[src/rtl/pipeline_ctrl_pkg.sv]
// Shared definitions for the pipeline hazard/sequencing controller.
package pipeline_ctrl_pkg;

  localparam int REG_W  = 5;
  localparam int WAIT_W = 16;
  localparam int CTRL_W = 8;

  typedef enum logic [1:0] {
    ST_RUN      = 2'b00,
    ST_MEM_WAIT = 2'b01,
    ST_HALT     = 2'b10
  } ctrl_state_e;

  // Control word loaded into a pipeline register when it takes a bubble.
  localparam logic [CTRL_W-1:0] BUBBLE_CTRL = '0;

endpackage

[src/rtl/pipeline_ctrl_hazard_detect.sv]
// Combinational RAW hazard detection for the ID instruction.
// PIPELINE_CTRL_FORWARD_EN: forwarding present, only load-use stalls.
module hazard_detect
  import pipeline_ctrl_pkg::*;
(
  input  logic [REG_W-1:0] id_rs,
  input  logic [REG_W-1:0] id_rt,
  input  logic             id_uses_rt,
  input  logic             ex_regwrite,
  input  logic             ex_memread,
  input  logic [REG_W-1:0] ex_dst,
  input  logic             mem_regwrite,
  input  logic [REG_W-1:0] mem_dst,
  output logic             haz
);

  logic ex_rs, ex_rt;
  assign ex_rs = (ex_dst != '0) && (ex_dst == id_rs);
  assign ex_rt = (ex_dst != '0) && (ex_dst == id_rt) && id_uses_rt;

`ifdef PIPELINE_CTRL_FORWARD_EN
  logic unused_mem;
  assign unused_mem = ^{mem_regwrite, mem_dst};
  assign haz = ex_memread && ex_regwrite && (ex_rs || ex_rt);
`else
  // Register file writes in the first half-cycle, so WB never interlocks.
  logic mem_rs, mem_rt;
  logic unused_memread;
  assign unused_memread = ex_memread;
  assign mem_rs = (mem_dst != '0) && (mem_dst == id_rs);
  assign mem_rt = (mem_dst != '0) && (mem_dst == id_rt) && id_uses_rt;
  assign haz = (ex_regwrite && (ex_rs || ex_rt)) ||
               (mem_regwrite && (mem_rs || mem_rt));
`endif

endmodule

[src/rtl/pipeline_ctrl.sv]
// 5-stage pipeline controller: stall/flush/freeze enables, memory-wait FSM
// with timeout, stall-cycle counter. Hazard rule set by PIPELINE_CTRL_FORWARD_EN.
module pipeline_ctrl
  import pipeline_ctrl_pkg::*;
#(
  parameter int MEM_TIMEOUT = 255,
  parameter int STALL_CNT_W = 16
) (
  input  logic                   clk,
  input  logic                   reset,
  input  logic [REG_W-1:0]       id_rs,
  input  logic [REG_W-1:0]       id_rt,
  input  logic                   id_uses_rt,
  input  logic                   ex_regwrite,
  input  logic                   ex_memread,
  input  logic [REG_W-1:0]       ex_dst,
  input  logic                   mem_regwrite,
  input  logic [REG_W-1:0]       mem_dst,
  input  logic                   ex_branch_taken,
  input  logic                   ex_jump,
  input  logic                   mem_req,
  input  logic                   mem_ready,
  output logic                   pc_en,
  output logic                   if_id_en,
  output logic                   id_ex_en,
  output logic                   ex_mem_en,
  output logic                   mem_wb_en,
  output logic                   if_id_flush,
  output logic                   id_ex_flush,
  output logic [1:0]             ctrl_state,
  output logic                   mem_timeout,
  output logic [STALL_CNT_W-1:0] stall_count
);

  localparam logic [WAIT_W-1:0] TMO = WAIT_W'(MEM_TIMEOUT);

  ctrl_state_e             state_q, state_d;
  logic [WAIT_W-1:0]       wait_q, wait_d;
  logic [STALL_CNT_W-1:0]  stall_q;
  logic [4:0]              en;
  logic                    haz, redirect, run_rules;

  hazard_detect u_haz (
    .id_rs       (id_rs),
    .id_rt       (id_rt),
    .id_uses_rt  (id_uses_rt),
    .ex_regwrite (ex_regwrite),
    .ex_memread  (ex_memread),
    .ex_dst      (ex_dst),
    .mem_regwrite(mem_regwrite),
    .mem_dst     (mem_dst),
    .haz         (haz)
  );

  assign redirect = ex_branch_taken || ex_jump;

  always_comb begin
    state_d     = state_q;
    wait_d      = wait_q;
    en          = '1;
    if_id_flush = 1'b0;
    id_ex_flush = 1'b0;
    run_rules   = 1'b0;
    if (reset) begin
      en          = '0;
      if_id_flush = 1'b1;
      id_ex_flush = 1'b1;
    end else begin
      case (state_q)
        ST_RUN: begin
          if (mem_req && !mem_ready) begin
            en      = '0;
            state_d = ST_MEM_WAIT;
            wait_d  = '0;
          end else begin
            run_rules = 1'b1;
          end
        end
        ST_MEM_WAIT: begin
          // The wait counter counts cycles spent in MEM_WAIT itself.
          if (!mem_ready) begin
            en     = '0;
            wait_d = wait_q + WAIT_W'(1);
            if (wait_d == TMO) state_d = ST_HALT;
          end else begin
            state_d   = ST_RUN;
            run_rules = 1'b1;
          end
        end
        ST_HALT: en = '0;
        default: begin
          en      = '0;
          state_d = ST_RUN;
        end
      endcase
      if (run_rules) begin
        if (redirect) begin
          if_id_flush = 1'b1;
          id_ex_flush = 1'b1;
        end else if (haz) begin
          en[4:3]     = 2'b00;
          id_ex_flush = 1'b1;
        end
      end
    end
  end

  always_ff @(posedge clk) begin
    if (reset) begin
      state_q <= ST_RUN;
      wait_q  <= '0;
      stall_q <= '0;
    end else begin
      state_q <= state_d;
      wait_q  <= wait_d;
      if (!en[4] && (stall_q != '1)) stall_q <= stall_q + STALL_CNT_W'(1);
    end
  end

  assign {pc_en, if_id_en, id_ex_en, ex_mem_en, mem_wb_en} = en;
  assign ctrl_state  = state_q;
  assign mem_timeout = (state_q == ST_HALT);
  assign stall_count = stall_q;

endmodule

[config.mk]
export PLATFORM = asap7
export DESIGN_NAME = pipeline_ctrl
export DESIGN_NICKNAME = d
export VERILOG_FILES = /design/src/rtl/pipeline_ctrl_pkg.sv /design/src/rtl/pipeline_ctrl_hazard_detect.sv /design/src/rtl/pipeline_ctrl.sv
export SDC_FILE = /design/constraint.sdc
export NUM_CORES = 1
export LEC_CHECK = 0
export BUFFER_PORTS_ARGS = -buffer_cell BUFx2_ASAP7_75t_R
export CAP_MARGIN = 40
export CORE_MARGIN = 2
export CORE_UTILIZATION = 50
export CORNER = TC
export CTS_CLUSTER_SIZE = 24
export DETAILED_ROUTE_END_ITERATION = 8
export PLACE_DENSITY = 0.83
export SYNTH_ARGS = -nofsm -noshare
export SYNTH_HDL_FRONTEND = slang
export SYNTH_SLANG_ARGS = --single-unit
[constraint.sdc]
# times in ps, capacitances in fF
create_clock -name clk -period 353 [get_ports clk]
set_input_delay 35.3 -clock clk [delete_from_list [all_inputs] [get_ports clk]]
set_output_delay 35.3 -clock clk [all_outputs]
set_load 0.5 [all_outputs]
[asap7_excerpts/config.mk]
# From asap7/config.mk (excerpt)
# The design's config.mk overrides what is set with ?=.
export DONT_USE_CELLS          = *x1p*_ASAP7* *xp*_ASAP7*
export DONT_USE_CELLS          += SDF* ICG*
export IO_PLACER_H             ?= M4
export IO_PLACER_V             ?= M5
export PLACE_DENSITY ?= 0.60
export MIN_ROUTING_LAYER       ?= M2
export MIN_CLK_ROUTING_LAYER   ?= M4
export MAX_ROUTING_LAYER       ?= M7
[asap7_excerpts/tech.lef]
# From asap7/lef/asap7_tech_1x_201209.lef (excerpt)
LAYER M1
  TYPE ROUTING ;
  DIRECTION VERTICAL ;
  PITCH 0.036 ;
  WIDTH 0.018 ;
END M1
LAYER M2
  TYPE ROUTING ;
  DIRECTION HORIZONTAL ;
  WIDTH 0.018 ;
  PITCH 0.045 0.036 ;
END M2
LAYER M3
  TYPE ROUTING ;
  DIRECTION VERTICAL ;
  PITCH 0.036 ;
  WIDTH 0.018 ;
END M3
LAYER M4
  TYPE ROUTING ;
  DIRECTION HORIZONTAL ;
  PITCH 0.048 ;
  WIDTH 0.024 ;
END M4
LAYER M5
  TYPE ROUTING ;
  DIRECTION VERTICAL ;
  PITCH 0.048 ;
  WIDTH 0.024 ;
END M5
LAYER M6
  TYPE ROUTING ;
  DIRECTION HORIZONTAL ;
  PITCH 0.064 ;
  WIDTH 0.032 ;
END M6
LAYER M7
  TYPE ROUTING ;
  DIRECTION VERTICAL ;
  PITCH 0.064 ;
  WIDTH 0.032 ;
  TYPE ROUTING ;
  DIRECTION VERTICAL ;
END M7
# From asap7/lef/asap7sc7p5t_28_R_1x_220121a.lef (excerpt)
SITE asap7sc7p5t
  CLASS CORE ;
  SIZE 0.054 BY 0.270 ;
END asap7sc7p5t
[asap7_excerpts/setRC.tcl]
# From asap7/setRC.tcl (excerpt)
# Resistance in kohm and capacitance in fF, per um of wire. Final timing uses extracted values instead.
set_layer_rc -layer M2 -resistance 4.62311E-02 -capacitance 1.84542E-01
set_layer_rc -layer M3 -resistance 3.63251E-02 -capacitance 1.53955E-01
set_layer_rc -layer M4 -resistance 2.03083E-02 -capacitance 1.89434E-01
set_layer_rc -layer M5 -resistance 1.93005E-02 -capacitance 1.71593E-01
set_layer_rc -layer M6 -resistance 1.18619E-02 -capacitance 1.76146E-01
set_layer_rc -layer M7 -resistance 1.25311E-02 -capacitance 1.47030E-01
set_wire_rc -signal -resistance 3.23151E-02 -capacitance 1.73323E-01
set_wire_rc -clock -resistance 5.13971E-02 -capacitance 1.44549E-01
[asap7_excerpts/cells.lib]
/* Parts of the Liberty data used for synthesis and timing (excerpt, values as in the source). It
   holds, for a selection of cell families, the type with the most total area after synthesis of the
   first run. It also covers part of the worst setup path after synthesis of the first run. Some of
   that path's arcs have their delay table, in full. The other tables are samples, cut to their
   first index points. All files have the units and conditions of the first. Other cells, attributes
   and tables are omitted. */
/* asap7/lib/NLDM/asap7sc7p5t_AO_RVT_TT_nldm_211120.lib.gz */
library (asap7sc7p5t_AO_RVT_TT_nldm_211120) {
  delay_model : table_lookup;
  capacitive_load_unit (1,ff);
  leakage_power_unit : "1pW";
  time_unit : "1ps";
  voltage_unit : "1V";
  nom_temperature : 25;
  nom_voltage : 0.7;
  operating_conditions (PVT_0P7V_25C) {
    process : 1;
    temperature : 25;
    voltage : 0.7;
  }
  cell (AO21x1_ASAP7_75t_R) {
    area : 0.08748;
    leakage_power () {
      value : 121.333;
    }
    pin (Y) {
      direction : output;
      function : "(A1 * A2) + (B)";
      max_capacitance : 46.08;
    }
    pin (A1) {
      direction : input;
      capacitance : 0.556025;
    }
    pin (A2) {
      direction : input;
      capacitance : 0.57002;
    }
    pin (B) {
      direction : input;
      capacitance : 0.570737;
    }
  }
}
/* asap7/lib/NLDM/asap7sc7p5t_INVBUF_RVT_TT_nldm_220122.lib.gz */
library (asap7sc7p5t_INVBUF_RVT_TT_nldm_211120) {
  cell (INVx1_ASAP7_75t_R) {
    area : 0.04374;
    leakage_power () {
      value : 51.1588;
    }
    pin (Y) {
      direction : output;
      function : "!A";
      max_capacitance : 46.08;
    }
    pin (A) {
      direction : input;
      capacitance : 0.619928;
    }
  }
}
/* asap7/lib/NLDM/asap7sc7p5t_SEQ_RVT_TT_nldm_220123.lib */
library (asap7sc7p5t_SEQ_RVT_TT_nldm_220123) {
  lu_table_template (delay_template_7x7) {
    variable_1 : input_net_transition;
    variable_2 : total_output_net_capacitance;
  }
  power_lut_template (passive_power_template_7x1) {
    variable_1 : input_transition_time;
  }
  cell (DFFHQNx1_ASAP7_75t_R) {
    area : 0.2916;
    leakage_power () {
      value : 229.737;
    }
    pin (QN) {
      direction : output;
      function : "IQN";
      max_capacitance : 46.08;
      timing () {
        related_pin : "CLK";
        timing_sense : non_unate;
        timing_type : rising_edge;
        cell_fall (delay_template_7x7) {
          index_1 ("5, 10, 20, 40, 80, 160, 320");
          index_2 ("0.72, 1.44, 2.88, 5.76, 11.52, 23.04, 46.08");
          values ( \
            "45.3965, 50.6291, 58.9449, 71.3712, 92.0028, 130.155, 205.035", \
            "47.1353, 52.3665, 60.6831, 73.1098, 93.7363, 131.906, 206.78", \
            "50.4067, 55.6394, 63.9543, 76.3841, 97.0178, 135.181, 210.049", \
            "56.0443, 61.2689, 69.5821, 82.014, 102.663, 140.816, 215.688", \
            "63.7522, 69.0054, 77.3232, 89.7627, 110.403, 148.556, 223.446", \
            "74.2208, 79.4393, 87.7537, 100.194, 120.85, 159.017, 233.905", \
            "88.24, 93.4425, 101.744, 114.199, 134.848, 173.039, 247.907" \
          );
        }
      }
    }
    pin (CLK) {
      direction : input;
      capacitance : 0.474736;
      internal_power () {
        when : "(!D * !QN)";
        fall_power (passive_power_template_7x1) {
          index_1 ("5, 10");
          values ( \
            "0.573837, 0.570405" \
          );
        }
      }
    }
    pin (D) {
      direction : input;
      capacitance : 0.558822;
    }
    ff (IQN,IQNN) {
      clocked_on : "CLK";
      next_state : "!D";
    }
  }
}
/* asap7/lib/NLDM/asap7sc7p5t_SIMPLE_RVT_TT_nldm_211120.lib.gz */
library (asap7sc7p5t_SIMPLE_RVT_TT_nldm_211120) {
  lu_table_template (delay_template_7x7_x1) {
    variable_1 : input_net_transition;
    variable_2 : total_output_net_capacitance;
  }
  power_lut_template (power_template_7x7_x1) {
    variable_1 : input_transition_time;
    variable_2 : total_output_net_capacitance;
  }
  cell (AND3x1_ASAP7_75t_R) {
    area : 0.08748;
    leakage_power () {
      value : 100.76;
    }
    pin (Y) {
      direction : output;
      function : "(A * B * C)";
      max_capacitance : 46.08;
    }
    pin (A) {
      direction : input;
      capacitance : 0.589755;
    }
    pin (B) {
      direction : input;
      capacitance : 0.553015;
    }
    pin (C) {
      direction : input;
      capacitance : 0.55229;
    }
  }
  cell (OR4x1_ASAP7_75t_R) {
    area : 0.10206;
    pin (Y) {
      direction : output;
      function : "(A) + (B) + (C) + (D)";
      max_capacitance : 46.08;
      timing () {
        related_pin : "D";
        timing_sense : positive_unate;
        timing_type : combinational;
        cell_fall (delay_template_7x7_x1) {
          index_1 ("5, 10, 20, 40, 80, 160, 320");
          index_2 ("0.72, 1.44, 2.88, 5.76, 11.52, 23.04, 46.08");
          values ( \
            "36.674, 40.7448, 47.3437, 58.3922, 78.1093, 115.792, 190.54", \
            "37.6846, 41.7428, 48.3407, 59.393, 79.099, 116.809, 191.546", \
            "39.549, 43.6281, 50.2253, 61.2706, 80.98, 118.685, 193.412", \
            "42.9612, 47.0284, 53.5922, 64.6341, 84.3385, 122.039, 196.768", \
            "47.8582, 52.0525, 58.8766, 70.0989, 89.9795, 127.712, 202.461", \
            "54.7942, 59.236, 66.3184, 77.8726, 98.0583, 136.125, 210.858", \
            "65.7483, 70.5089, 78.165, 90.1969, 110.737, 148.931, 224.166" \
          );
        }
      }
    }
    pin (A) {
      direction : input;
      capacitance : 0.596175;
    }
    pin (B) {
      direction : input;
      capacitance : 0.551855;
    }
    pin (C) {
      direction : input;
      capacitance : 0.547777;
    }
    pin (D) {
      direction : input;
      capacitance : 0.567232;
    }
  }
  cell (XNOR2x2_ASAP7_75t_R) {
    area : 0.16038;
    leakage_power () {
      value : 236.537;
    }
    pin (Y) {
      direction : output;
      function : "(A * B) + (!A * !B)";
      max_capacitance : 92.16;
      internal_power () {
        related_pin : "B";
        when : "!A";
        rise_power (power_template_7x7_x1) {
          index_1 ("5, 10, 20");
          index_2 ("1.44, 2.88, 5.76");
          values ( \
            "0.489691, 0.497529, 0.505231", \
            "0.485732, 0.493245, 0.500665", \
            "0.479902, 0.487415, 0.495257" \
          );
        }
      }
    }
    pin (A) {
      direction : input;
      capacitance : 0.972655;
    }
    pin (B) {
      direction : input;
      capacitance : 0.940348;
    }
  }
}
Word level (Yosys, flattened, before mapping)
Cells that the tools add are included.

cells by class
  reductions and logical operators = 22
  multiply operators = 0
  shift-type cells = 0
  magnitude comparators = 0
  add/sub/neg operators = 2
  eq/ne operators = 11
  mux-type cells = 25
  bitwise logic cells = 1
  div/mod/pow operators = 0

operators by type and width
  operator                 count
  $add A16 B1 Y16 const B  2
  $mux W16                 2
  $pmux W16 S2             1
  $eq A5 B5 Y1             4
  $eq A16 B8 Y1 const B    1
  $ne A16 B16 Y1 const B   1
  $mux W5                  3
  $mux W2                  6
  $logic_and A1 B1 Y1      10
  $mux W1                  10
  $pmux W5 S2              1
  $reduce_bool A5 Y1       2
  $pmux W2 S3              1
  $reduce_and A3 Y1        2
  $logic_or A1 B1 Y1       4
  $ne A2 B2 Y1 const B     2
  $ne A3 B3 Y1 const B     1
  $eq A2 B1 Y1 const B     1
  $eq A2 B2 Y1 const B     1
  $logic_not A1 Y1         2
  $logic_not A2 Y1         1
  $pmux W1 S2              1
  $reduce_bool A2 Y1       1
  $not A1 Y1               1

word-level totals
  memories kept = 0
  latch bits = 0
  bits in read-only memories = 0
  word-level logic and storage cells = 64
  bits of input ports = 30
  memory bits (writable) = 0
  output and inout port bits = 26
  register bits = 34

Depth between registers and ports, before layout
Gate-level depths: netlist of the first run.

  depth after elaboration = 12
  gate-level depth with buffers = 9
  gate-level depth less buffers = 7

Hierarchy
Synthesis of the first run repeated with hierarchy kept, for this count alone.

unflattened totals
  cell total of the unflattened synthesis = 280
  area, all modules = 35.211 sq um

by module, submodules not included
  module         times used  seq. area each (sq um)  cells each  area each (sq um)
  pipeline_ctrl  1           9.914                   249         30.808
  hazard_detect  1           0.000                   31          4.403

Worst setup path after synthesis of the first run
Ideal clock, no wire load.

  path kind = register -> register
  start = reg stall_q[0] (netlist: stall_count[0])
  end = reg stall_q[4] (netlist: stall_count[4])
  library setup time = 20.2 ps
  path slack = -4.8 ps
  data arrival time = 337.6 ps
  stages on the path, launching flop included = 9
  period minus slack after synthesis = 357.8 ps
  buffers on the path = 1
  data required time = 332.8 ps
  cell sequence = DFFHQNx1 > OR4x2 > OR3x2 > OR3x2 > OR4x1 > OA21x2 > BUFx6f > NAND2x1 > AND3x2

between the ends
  word-level cells in the longest chain between the ends = 2
  elaborated cells on any way between the ends = 3
  those cells by class = add/sub (1); eq/ne (1); reduce/logical (1)

ends and longest elaborated chain
  item                                                                     RTL line              text
  start, declared                                                          pipeline_ctrl.sv:39   logic [STALL_CNT_W-1:0] stall_q;
  start signal, assigned                                                   pipeline_ctrl.sv:116  if (!en[4] && (stall_q != '1)) stall_q <= stall_q + STALL_CNT_W'(1);
  parallel branches: the longest is 2 deep, another holds $add A16 B1 Y16  n/a

Parallel ways; which one is timed is not known.
A chain may end at the register's enable or synchronous reset.

Worst setup path in the final report of the first run
  start = reg stall_q[7] (netlist: stall_count[7])
  end = reg stall_q[7] (netlist: stall_count[7])

Same word-level chain as after synthesis.

Cells and area after synthesis of the first run, for the excerpt's cell types
instances and area
  cell              count  area of all instances (sq um)
  DFFHQNx1          34     9.914
  XNOR2x2           21     3.368
  AO21x1            23     2.012
  INVx1             37     1.618
  AND3x1            18     1.575
  OR4x1             10     1.021
  other types (23)  125    12.510
  all cells         268    32.018

Slew, load and delay along the worst setup path after synthesis of the first run
Ideal clock, no wire load.

start of the path
  path kind = register -> register
  launch clock arrival = 0.0 ps

arcs
  cell      arc      transitions  slew at the input (ps)  fanout  output load (fF)  arc delay (ps)
  DFFHQNx1  CLK->QN  rise->fall   0.0                     4       3.17              58.5
  OR4x2     D->Y     fall->fall   36.8                    5       3.74              58.1
  OR3x2     B->Y     fall->fall   25.6                    4       2.77              43.0
  OR3x2     C->Y     fall->fall   19.2                    6       3.77              44.2
  OR4x1     D->Y     fall->fall   22.6                    1       0.57              39.1
  OA21x2    B->Y     fall->fall   13.4                    3       3.24              23.6
  BUFx6f    A->Y     fall->fall   17.4                    10      9.20              24.8
  NAND2x1   A->Y     fall->rise   15.2                    2       1.51              17.3
  AND3x2    B->Y     rise->rise   21.1                    1       0.56              29.0

at the end point
  data arrival time = 337.6 ps
  data required time = 332.8 ps
  path slack = -4.8 ps

==> flow_summary.ini, run 1 <==
[setup_path]
crit_type = flip-flop to flip-flop
startpoint = stall_count[7]
endpoint_kind = flip-flop
cp.arrival_ps = 399
path_max_fanout = 11
r2r_start = stall_count[7]
critical_path_required_ps = 409
crit_path_start_kind = flip-flop

[floorplan]
die_y_um = 12.0
ios = 56
core_um2 = 62.2
die_x_um = 12.0
num_rows = 29
initial_core_util = 0.515
die-area_um2 = 144

[hold_path]
min_from = reset
hold_path_class = input port to flip-flop

[place]
dpl.cell_count = 376
port_buffers = 54
dp_hpwl_um = 565
pre_cts_slack_ps = 1.61
gp_congestion = 0.562

[sta]
setup_viol = 0
finalCritPeriodShare = 0.973
clock.fmax_mhz = 2910
clock_skew_ps = 5.83
slew_viol_final = 0
rsz0062_at_grt = true
setup_ws_ps = 9.60
relSlewSlack = 0.500
period_minus_slack_ps = 343
worst_pin_slew_ps = 160
fin_setup_tns_ps = 0
finalHoldViolations = 0

[layout]
final_cell_mix = BUFx2 (59), INVx1 (37), DFFHQNx1 (34), AO21x1 (23), XNOR2x2 (21)
area_delta_synth_final_pct = 19.3
antennaDiodeCount = 0
final_common_cell = BUFx2
fin_cells = 385
drive_gt1_frac = 0.407
postLayoutCoreUtil = 0.614
fin_nets = 356

[global_route]
grt_pass1_wl_um = 1120
grt.overflow.total = 0
grt_pass1_vias = 2423
grt_usage = 0.0580
grt_max_degree = 24

[pwr]
power_density_mw_per_mm2 = 5810
power_uw = 222
ir_drop_mv = 1.45
p_leak_nw = 35.1

[detailed_routing]
top_layer = M5
wl_m2_um = 257
routed_wl_um = 697
drtAntennaViolNets = 0
dr.first_iter.drc_count = 72
detail_route.vias_per_cell = 6.54
wl_per_cell_um = 1.81
via_count = 2519
wl_m3_um = 332
drc = 0
drtPass1Iterations = 2
wl_m4_um = 89

[clock_tree]
cts_root_buffer = BUFx2
cts_tree = built
postCtsSetupBuffers = 0
clk_latency_ps = 54
cts_hold_buf = 0
cts-resized-gates = 0
numCtsBuffers = 5
clock_path_buffers = 2
htreeDepth = 2
clkTransAtPathRegs_ps = 37
cts_sinks = 34

[yosys]
yosys_warnings = 1
yosys.area.top_type_share = 0.310
synth_top_area_cell = DFFHQNx1
synth-seq-cells = 34
ys_seq_area_frac = 0.310
yosys.area_share.simple = 0.302
synth_area_per_cell_um2 = 0.119
synth_area_leaders = DFFHQNx1 (31%), XNOR2x2 (11%), AO21x1 (6.3%), INVx1 (5.1%), AND3x1 (4.9%)
synthXorXnorAreaFrac = 0.110
synth_nets = 298
yosys.area_share.adder = 0
synth_cell_type_count = 29
synth_comb_area_leader = simple AND/OR/NAND/NOR gates
synth_compound_area_frac = 0.194
postSynthCellCount = 268
syn-cell-area_um2 = 32.0

[outcome]
outcome = completed

[job]
maxCapViolCount = 0
==> power by group <==
part	switching [mW]	internal [mW]	total [mW]	leakage (nW)
Combinational	0.0192	0.0230	0.0422	27.0
Clock	0.0420	0.0219	0.0639	0.631
Sequential	0.00100	0.115	0.116	7.46
==> worst max-delay path: stages, from the launching register on <==
cell and delay, ps:
DFFHQNx1 59, OR4x1 50, OR3x2 46, OR3x2 38
OR4x1 43, OA21x2 39, AO21x1 31, OA211x2 34
==> cells in the mapped netlist <==
cell type  count
XNOR2x2       21
AND2x2        10
AND3x2         1
AO32x1         1
NAND2x1       14
BUFx6f         2
INVx1         37
OA211x2        5
OR4x1         10
DFFHQNx1      34
AND4x1         5
AO33x2         1
OR5x1          3
BUFx2         11
NOR3x1         1
OA21x2         9
OR3x2          2
AOI21x1        6
OR2x2          7
AOI211x1       2
OAI21x1       10
AND5x1         3
AND3x1        18
AOI221x1       1
NOR2x1        11
OR4x2          2
XOR2x2         1
OR3x1         17
AO21x1        23
==> cell type report <==
class	instances	area (um2)
sequential	34	9.91
inverter	37	1.62
clock buffer	6	0.481
tap	58	1.69
fill	367	24.0
multi-input combinational	185	19.6
clock inverter	2	0.146
timing repair buffer	63	4.72
==> per-stage QoR <==
stage	area (um2)	hold WS, ps
after global placement	37.4	61.9
final	38.2	8.18
after detailed placement	37.4	63.2
after floorplan	32.1	57.0
after global routing	38.2	4.40
after CTS	38.0	8.14
==> state kept, by name, indices dropped and copies added (netlist names) <==
register and cells:
ctrl_state 2, wait_q 16, stall_count 16
==> kinds of logic (layout without fill, tap and decap cells) <==
| family | Yosys count | after routing |
|---|---|---|
| flops | 34 | 34 |
| simple gates | 104 | 104 |
| compound gates | 58 | 59 |
| buf+inv | 50 | 108 |
| xor+xnor | 22 | 22 |
==> metal layers <==
metal,vias up,track usage
M7,-,0
M4,27,0.0340
M3,131,0.115
M1,1034,-
M5,0,0.0197
M2,1327,0.114
M6,0,0
==> worst paths after layout <==
kind	end	slack (ps)	cells after the start
setup / recovery	stall_count[7]	10	7
hold reg to reg	stall_count[12]	62	1
setup reg to reg	stall_count[7]	10	7
hold / removal	stall_count[15]	8	2
(Power assumes the default switching activity.)
==> run 2, diff against run 1 <==
--- a/config.mk
+++ b/config.mk
@@ -15,2 +15,3 @@
 export PLACE_DENSITY = 0.83
+export REMOVE_ABC_BUFFERS = 1
 export SYNTH_ARGS = -nofsm -noshare
--- a/constraint.sdc
+++ b/constraint.sdc
@@ -4,2 +4,2 @@
 set_output_delay 35.3 -clock clk [all_outputs]
-set_load 0.5 [all_outputs]
+set_load 2 [all_outputs]
==> run 2 against run 1 <==
  * Die area is the same
  * Sequential share of layout area grew 0.12 points
  * Count of clock-buffer cells in the layout is the same
  * Non-clock buffer count shrank 1
  * Register-to-register slack gained 6 ps
  * Clock skew shrank 2.0 ps
  * Setup slack gained 6.3 ps
  * Worst hold slack gained 4.1 ps
  * Global-route usage shrank 0.13 points
  * Sequential power is essentially flat
  * First-iteration DRC count shrank 44%
  * Total power shrank 2.8%
==> flow_summary.ini, run 2 (same netlist as run 1, synthesis figures left out) <==
[sta]
fin_setup_tns_ps = 0
worst_pin_slew_ps = 160
rsz0062_at_grt = false
timing.hold.ws_ps = 12.2
relSlewSlack = 0.501
period_minus_slack_ps = 337
clock.fmax_mhz = 2970
finalHoldViolations = 0
finalCritPeriodShare = 0.955
slew_viol_final = 0
setup_ws_ps = 15.9
setup_viol = 0
clock_skew_ps = 3.87

[floorplan]
initial_core_util = 0.515
num_rows = 29
die_x_um = 12.0
die_y_um = 12.0
die-area_um2 = 144
core_um2 = 62.2
ios = 56

[detailed_routing]
dr.first_iter.drc_count = 40
via_count = 2539
drtPass1Iterations = 2
detail_route.vias_per_cell = 6.63
drc = 0
drtAntennaViolNets = 0
wl_per_cell_um = 1.78
routed_wl_um = 680

[clock_tree]
cts_root_buffer = BUFx2
cts_sinks = 34
numCtsBuffers = 5
htreeDepth = 2
cts_tree = built
clock_path_buffers = 2
clk_latency_ps = 51
clkTransAtPathRegs_ps = 31
cts_hold_buf = 0
postCtsSetupBuffers = 0

[pwr]
power_uw = 216
ir_drop_mv = 1.46
p_leak_nw = 34.8
power_density_mw_per_mm2 = 5680

[outcome]
outcome = completed

[setup_path]
cp.arrival_ps = 379
endpoint_kind = flip-flop
critical_path_required_ps = 395
crit_path_start_kind = flip-flop
path_max_fanout = 6
reg2reg_depth = 7
r2r_slack_ps = 16
crit_type = flip-flop to flip-flop

[layout]
nFillCells = 337
area_delta_synth_final_pct = 18.7
drive_gt1_frac = 0.403
final_cell_mix = BUFx2 (59), INVx1 (36), DFFHQNx1 (34), AO21x1 (23), XNOR2x2 (21)
final_common_cell = BUFx2
fin_area_um2 = 38.0
antennaDiodeCount = 0
fin_nets = 356

[hold_path]
whs_path_depth = 2
hold_path_class = input port to flip-flop

[place]
dp_hpwl_um = 537
port_buffers = 54
gp_congestion = 0.556
placed_area_um2 = 37.3
pre_cts_slack_ps = -6.33

[job]
maxCapViolCount = 0

[global_route]
grt_max_degree = 24
grt_usage = 0.0567
grt_pass1_wl_um = 1110
grt_pass1_vias = 2350
grt.overflow.total = 0
==> run 2: cell count changes in the layout (fill, tap and decap cells not counted), sizes merged <==
| cell | before | now |
|---|---|---|
| BUF | 69 | 68 |
| OA21 | 10 | 11 |
| INV | 39 | 37 |
==> run 2: per-layer routing <==
| metal | vias up | wire [um] | track usage |
|---|---|---|---|
| M3 | 171 | 304 | 0.104 |
| M1 | 1034 | - | - |
| M2 | 1311 | 262 | 0.119 |
| M5 | 0 | 16 | 0.0163 |
| M7 | - | 0 | 0 |
| M4 | 23 | 97 | 0.0391 |
| M6 | 0 | 0 | 0 |
==> run 2: worst max-delay path, cell delays in order, from the launching register on <==
cell	delay (ps)
DFFHQNx1	58
OR4x1	50
OR3x2	45
OR3x2	39
OR4x1	47
OA21x2	33
NAND2x1	23
AND3x2	31
==> run 2: worst paths after layout <==
kind                         from               to
setup / recovery   stall_count[7]   stall_count[4]
hold / removal              reset        wait_q[5]
setup reg to reg   stall_count[7]   stall_count[4]
hold reg to reg   stall_count[12]  stall_count[12]
==> run 2: final cells by class <==
class                   instances  area [um2]  area share
multi-input cells             186        19.7       0.517
flip-flops and latches         34        9.91       0.261
repair buffers                 62        4.64       0.122
well taps                      58        1.69      0.0445
inverters                      37        1.63      0.0430
clock buffers                   6       0.481      0.0127
==> run 2: per-stage QoR <==
| stage | util | std cells |
|---|---|---|
| finish | 0.612 | 383 |
| floorplan | - | 255 |
| global route | 0.612 | 383 |
| global placement | 0.599 | 375 |
| detailed placement | 0.599 | 375 |
| CTS | 0.609 | 382 |
==> run 2: timing repair <==
action | 4_1_cts | 5_1_grt
endpoints found under the setup margin | 1 | 3
resized for setup | 0 | 2
endpoints found under the hold margin | 0 | 0
cloned | 1 | 1
==> run 2: power by group <==
group	internal, mW	switching [mW]	total (mW)
clock network	0.0197	0.0359	0.0556
logic	0.0232	0.0208	0.0441
registers	0.115	0.00105	0.116
